--- src/rtl/timer_irq_ctrl.sv ---
// Latches timer interrupt edges as pending bits and presents one fixed-priority request at a time to the CPU.
// Rise to pending in 1 cycle, pending to io_irqReq in 1 more; the request holds until io_irqAck.
module timer_irq_ctrl #(
   parameter int N_IRQ = 4,
   parameter int ID_W  = 2,
   parameter int CNT_W = 8
) (
   input  logic             clk,
   input  logic             reset_n,
   input  logic [N_IRQ-1:0] io_irqIn,
   input  logic [N_IRQ-1:0] io_irqMask,
   output logic             io_irqReq,
   output logic [ID_W-1:0]  io_irqId,
   input  logic             io_irqAck,
   output logic [N_IRQ-1:0] io_pending,
   output logic [CNT_W-1:0] io_missCount,
   input  logic             io_missClear
);

   typedef enum logic {IDLE, REQ} state_t;

   state_t             state_q, state_d;
   logic [ID_W-1:0]    id_q, id_d;
   logic [N_IRQ-1:0]   prev_q;
   logic [N_IRQ-1:0]   pending_q, pending_d;
   logic [CNT_W-1:0]   miss_q, miss_d;

   logic [N_IRQ-1:0]   rise;
   logic [N_IRQ-1:0]   ack_clr;
   logic [N_IRQ-1:0]   cand;
   logic [ID_W-1:0]    id_pick;
   logic               miss_hit;

   assign rise = io_irqIn & ~prev_q;
   assign cand = pending_q & ~io_irqMask;

   always_comb begin
      ack_clr = '0;
      if (state_q == REQ && io_irqAck) begin
         ack_clr[id_q] = 1'b1;
      end
   end

   // Descending scan so the last hit, i.e. the lowest index, wins.
   always_comb begin
      id_pick = '0;
      for (int i = N_IRQ - 1; i >= 0; i--) begin
         if (cand[i]) begin
            id_pick = ID_W'(i);
         end
      end
   end

   // A rise on a bit being acked in the same cycle re-arms it and is not a loss.
   assign miss_hit  = |(rise & pending_q & ~ack_clr);
   assign pending_d = rise | (pending_q & ~ack_clr);

   always_comb begin
      miss_d = miss_q;
      if (io_missClear) begin
         miss_d = miss_hit ? CNT_W'(1) : '0;
      end else if (miss_hit && miss_q != '1) begin
         miss_d = miss_q + CNT_W'(1);
      end
   end

   always_comb begin
      state_d = state_q;
      id_d    = id_q;
      case (state_q)
         IDLE: begin
            if (|cand) begin
               state_d = REQ;
               id_d    = id_pick;
            end
         end
         REQ: begin
            if (io_irqAck) begin
               state_d = IDLE;
            end
         end
         default: state_d = IDLE;
      endcase
   end

   always_ff @(posedge clk or negedge reset_n) begin
      if (!reset_n) begin
         state_q   <= IDLE;
         id_q      <= '0;
         prev_q    <= '0;
         pending_q <= '0;
         miss_q    <= '0;
      end else begin
         state_q   <= state_d;
         id_q      <= id_d;
         prev_q    <= io_irqIn;
         pending_q <= pending_d;
         miss_q    <= miss_d;
      end
   end

   assign io_irqReq    = (state_q == REQ);
   assign io_irqId     = id_q;
   assign io_pending   = pending_q;
   assign io_missCount = miss_q;

endmodule

--- config.mk ---
export PLATFORM = ihp-sg13g2
export DESIGN_NAME = timer_irq_ctrl
export DESIGN_NICKNAME = d
export VERILOG_FILES = /design/src/rtl/timer_irq_ctrl.sv
export SDC_FILE = /design/constraint.sdc
export NUM_CORES = 1
export LEC_CHECK = 0
export ABC_AREA = 1
export BUFFER_PORTS_ARGS = -buffer_cell sg13g2_buf_2
export CORE_AREA = 35 35 98 101
export DETAILED_ROUTE_END_ITERATION = 10
export DIE_AREA = 0 0 133 136
export GPL_TIMING_DRIVEN = 1
export PLACE_DENSITY = 0.69
export SLEW_MARGIN = 30
export SYNTH_ARGS = -nofsm -noshare
export SYNTH_HDL_FRONTEND = slang
export SYNTH_SLANG_ARGS = --single-unit
--- constraint.sdc ---
create_clock -name clk -period 1.4 [get_ports clk]
set_input_delay 0.14 -clock clk [delete_from_list [all_inputs] [get_ports clk]]
set_output_delay 0.14 -clock clk [all_outputs]
set_load 0.02 [all_outputs]
## Yosys cells after proc, flatten, opt, wreduce, memory -nomap -nowiden

Cells that the tools add are included.

- Word-level logic and storage cells: 39
- Input port bits: 12
- Output and inout bits: 15
- Register bits: 19

- Reduce and logical (&&, ||, !) cells: 7
- Add/sub/neg operators: 1
- Muxes and demuxes: 13
- $lt $le $gt $ge: 2
- Bitwise logic cells: 10
- Equality and inequality tests: 1

Operators by type and width:

| cell | count |
|---|---|
| $and A4 B4 Y4 | 5 |
| $mux W8 | 2 |
| $not A4 Y4 | 3 |
| $add A8 B1 Y8 const B | 1 |
| $mux W2 | 4 |
| $ne A8 B8 Y1 const B | 1 |
| $reduce_or A4 Y1 | 2 |
| $mux W1 | 4 |
| $mux W4 | 1 |
| $or A4 B4 Y4 | 1 |
| $logic_and A1 B1 Y1 | 3 |
| $lt A2 B3 Y1 const B | 1 |
| $demux W1 S2 | 1 |
| $ge A2 B1 Y1 const B | 1 |
| $pmux W1 S2 | 1 |
| $reduce_and A2 Y1 | 1 |
| $reduce_bool A2 Y1 | 1 |
| $not A1 Y1 | 1 |

## Depth between registers and ports, before layout

- Depth after elaboration: 11
- Mapped depth: 10
- Gate-level depth less buffers: 10

## Worst setup path after synthesis

No wires, ideal clock.

- Kind: register to register
- Start: register miss_q[1] (netlist: io_missCount[1])
- End: register miss_q[1] (netlist: io_missCount[1])
- Data arrival time: 0.933 ns
- Slack: 0.348 ns
- Clock period less this slack: 1.052 ns
- Buffers on the path: 0
- Setup time: 0.119 ns
- Stages on the path, launching flop included: 8
- Data required time: 1.281 ns
- Path through: dfrbpq_1 -> nand3_1 -> nor3_2 -> nand4_1 -> nand2_2 -> nand2_2 -> nand2_1 -> nand2_1

- Word-level cells in the longest chain between the ends: 3
- Elaborated cells between the ends (all ways): 6
- Classes of those cells: add/sub (1); eq/ne (1); mux (2); reduce/logical (2)

RTL lines:

| what | line | source |
|---|---|---|
| from (decl) | 26 | `logic [CNT_W-1:0] miss_q, miss_d;` |
| from (signal assigned) | 98 | `miss_q <= miss_d;` |
| $add A8 B1 Y8 or $ne A8 B8 Y1 (tied branches) | 63, 62 |  |
| $mux W8 or $logic_and A1 B1 Y1 (tied branches) | 62 | `end else if (miss_hit && miss_q != '1) begin` |
| $mux W8 or $reduce_bool A2 Y1 (tied branches) | -- |  |

Parallel ways exist; a longest one is shown, timed or not. The select of a mux whose other input is x is not followed.
A chain may end at the register's enable or synchronous reset.

## Worst setup path in the final report

- Start: register miss_q[0] (netlist: io_missCount[0])
- End: register miss_q[2] (netlist: io_missCount[2])

The elaborated chain is that of the path after synthesis.

==> flow_summary.json <==
{
  "slew_viol_final": 0,
  "drive_above_1_share": 0.2349,
  "worst_pin_slew_ns": 0.2347,
  "fp.coreArea_um2": 3803,
  "cts_root_buf": "buf_2",
  "stdcell_count": 149,
  "area_growth_pct": 17.64,
  "crit_chain": "nand3_1 -> nor3_2 -> nand4_1 -> nand2_2 -> nand2_2 -> nand2_1 -> nand2_1",
  "h-tree-depth": 2,
  "holdBufCountCts": 0,
  "place_inst": 143,
  "initial_core_util": 0.4490,
  "synth.area.top_cells": "dfrbpq_1 (55%), nand2_1 (11%), o21ai_1 (5.8%)",
  "clk_pin_slew_ns": 0.07,
  "p_per_area_nw_per_um2": 796.8,
  "synth_nets": 127,
  "cts_max_path_buffers": 2,
  "n_tap_cell": 0,
  "die-area_um2": 18090,
  "drt_pass1_iterations": 4,
  "n_antenna_cell": 0,
  "clk_latency_ns": 0.20,
  "cap_viol_max_count": 0,
  "synth-warning-count": 1,
  "setup_viol": 0,
  "setup_tns_ns": 0,
  "start_kind": "register",
  "crit_fanout": 8,
  "slew_headroom": 0.9064,
  "io_buffer_count": 26,
  "crit_family": "simple AND/OR/NAND/NOR gates",
  "ant_nets": 0,
  "cp.required_ns": 1.49,
  "hpwlAfterDp_um": 2986,
  "io_pins": 27,
  "avgSynthCellArea_um2": 14.85,
  "ys_types": 17,
  "synth_top_area_share": 0.5452,
  "vias": 843,
  "min_period_ns": 1.213,
  "fin_nets": 162,
  "yosysSeqAreaShare": 0.5452,
  "grt_max_degree": 9,
  "finalHoldViolations": 0,
  "critPathMaxStageDelay_ns": 0.26,
  "place_congestion": 0.4955,
  "cp-end-kind": "register",
  "final_common_cell": "buf_2",
  "hold_class": "in -> reg",
  "chipWidth_um": 133,
  "path_class": "reg -> reg",
  "leakage_nw": 117.8,
  "cts_resized": 0,
  "clock_skew_ns": 0.01109,
  "avgRoutedWirePerCell_um": 24.63,
  "antenna_found_initial": 0,
  "status": "complete, no violations",
  "synth.cell_area_um2": 1707,
  "clock.fmax_mhz": 824.1,
  "ir_drop_mv": 2.449,
  "cts_setup_buffers": 0,
  "synth_cells": 115,
  "cts_inserted_buffers": 5,
  "hold_ws_ns": 0.03143,
  "cts_tree": "built",
  "rsz0062_at_grt": "no",
  "grt_pass1_vias": 833,
  "period_share": 0.8667,
  "critPathArrivalTime_ns": 1.31,
  "fanout_violations": 0,
  "ys_ff_latch": 19,
  "cp_slowest_cell": "dfrbpq_1",
  "overflow": 0,
  "grt_use_total": 0.02906,
  "routed_via_density": 5.658,
  "cts.sinks": 19,
  "drc": 0,
  "critPathBufInv": 0,
  "grt_pass1_wl_um": 5587,
  "drtIter0Drc": 40,
  "layout_common_cells": "buf_2 (31), nand2_1 (26), dfrbpq_1 (19)",
  "wl_um": 3670,
  "yosys.area.top_type": "dfrbpq_1",
  "num_rows": 16,
  "die_y_um": 136
}
==> per-layer routing <==
metal   vias up  wire length [um]  GRT usage
Metal1      456                 -          -
Metal2      373              1960    0.07175
Metal3       14              1657    0.04729
Metal4        0                52          0
Metal5        -                 0          0
==> where the power goes <==
part	internal [mW]	switching, mW	total [mW]
clock network	0.0733	0.124	0.198
registers	0.894	0.0721	0.966
logic	0.158	0.279	0.437
total	1.12	0.475	1.60
==> synth_stat cells <==
cell type  number
nand2b_1        7
buf_1           1
a22oi_1         1
nor2_1         12
dfrbpq_1       19
inv_2           1
nor2b_1         1
nand3_1         8
a21oi_1         3
nand2_1        26
o21ai_1        11
inv_1          11
nand2_2         2
nor3_1          9
nand3b_1        1
nor3_2          1
nand4_1         1
==> logic make-up after synthesis <==
| kind of cell | share of synthesized area |
|---|---|
| buffers and inverters | 0.04357 |
| AO/OA/AOI/OAI | 0.08074 |
| AND/OR/NAND/NOR | 0.3305 |
| flip-flops | 0.5452 |
==> per-stage QoR <==
step	total power [mW]	cell area (um^2)	utilization	setup slack (ns)
2_1_floorplan	1.233	1707	-	0.3481
3_3_place_gp	1.407	1958	0.5148	0.2685
3_5_place_dp	1.425	1958	0.5148	0.2241
4_1_cts	1.616	2009	0.5281	0.2238
5_1_grt	1.693	2009	0.5281	0.05457
6_report	1.600	2009	0.5281	0.1866
==> sequential cells by signal (all words and copies together) (netlist names) <==
name	count
prev_q	4
io_missCount	8
io_pending	4
io_irqId	2
io_irqReq	1
==> path summary, 6_finish.rpt <==
kind                            startpoint              end  slack, ns  depth (start not counted)
min in group asynchronous          reset_n  io_missCount[3]       0.18                          1
max reg2reg                io_missCount[0]  io_missCount[2]       0.19                          7
min reg2reg                io_missCount[7]  io_missCount[7]       0.31                          2
max in group asynchronous          reset_n    io_pending[0]       0.91                          2
min                            io_irqIn[1]        prev_q[1]       0.03                          1
max                        io_missCount[0]  io_missCount[2]       0.19                          7
==> layout make-up <==
| class | instances | area [um^2] |
|---|---|---|
| inverters | 12 | 67.13 |
| fillers | 237 | 1794 |
| clock inverters | 1 | 5.443 |
| repair buffers | 29 | 257.6 |
| flip-flops and latches | 19 | 930.8 |
| clock buffers | 5 | 45.36 |
| multi-input cells | 83 | 702.2 |
No activity file was read; power rests on OpenSTA's default activity.
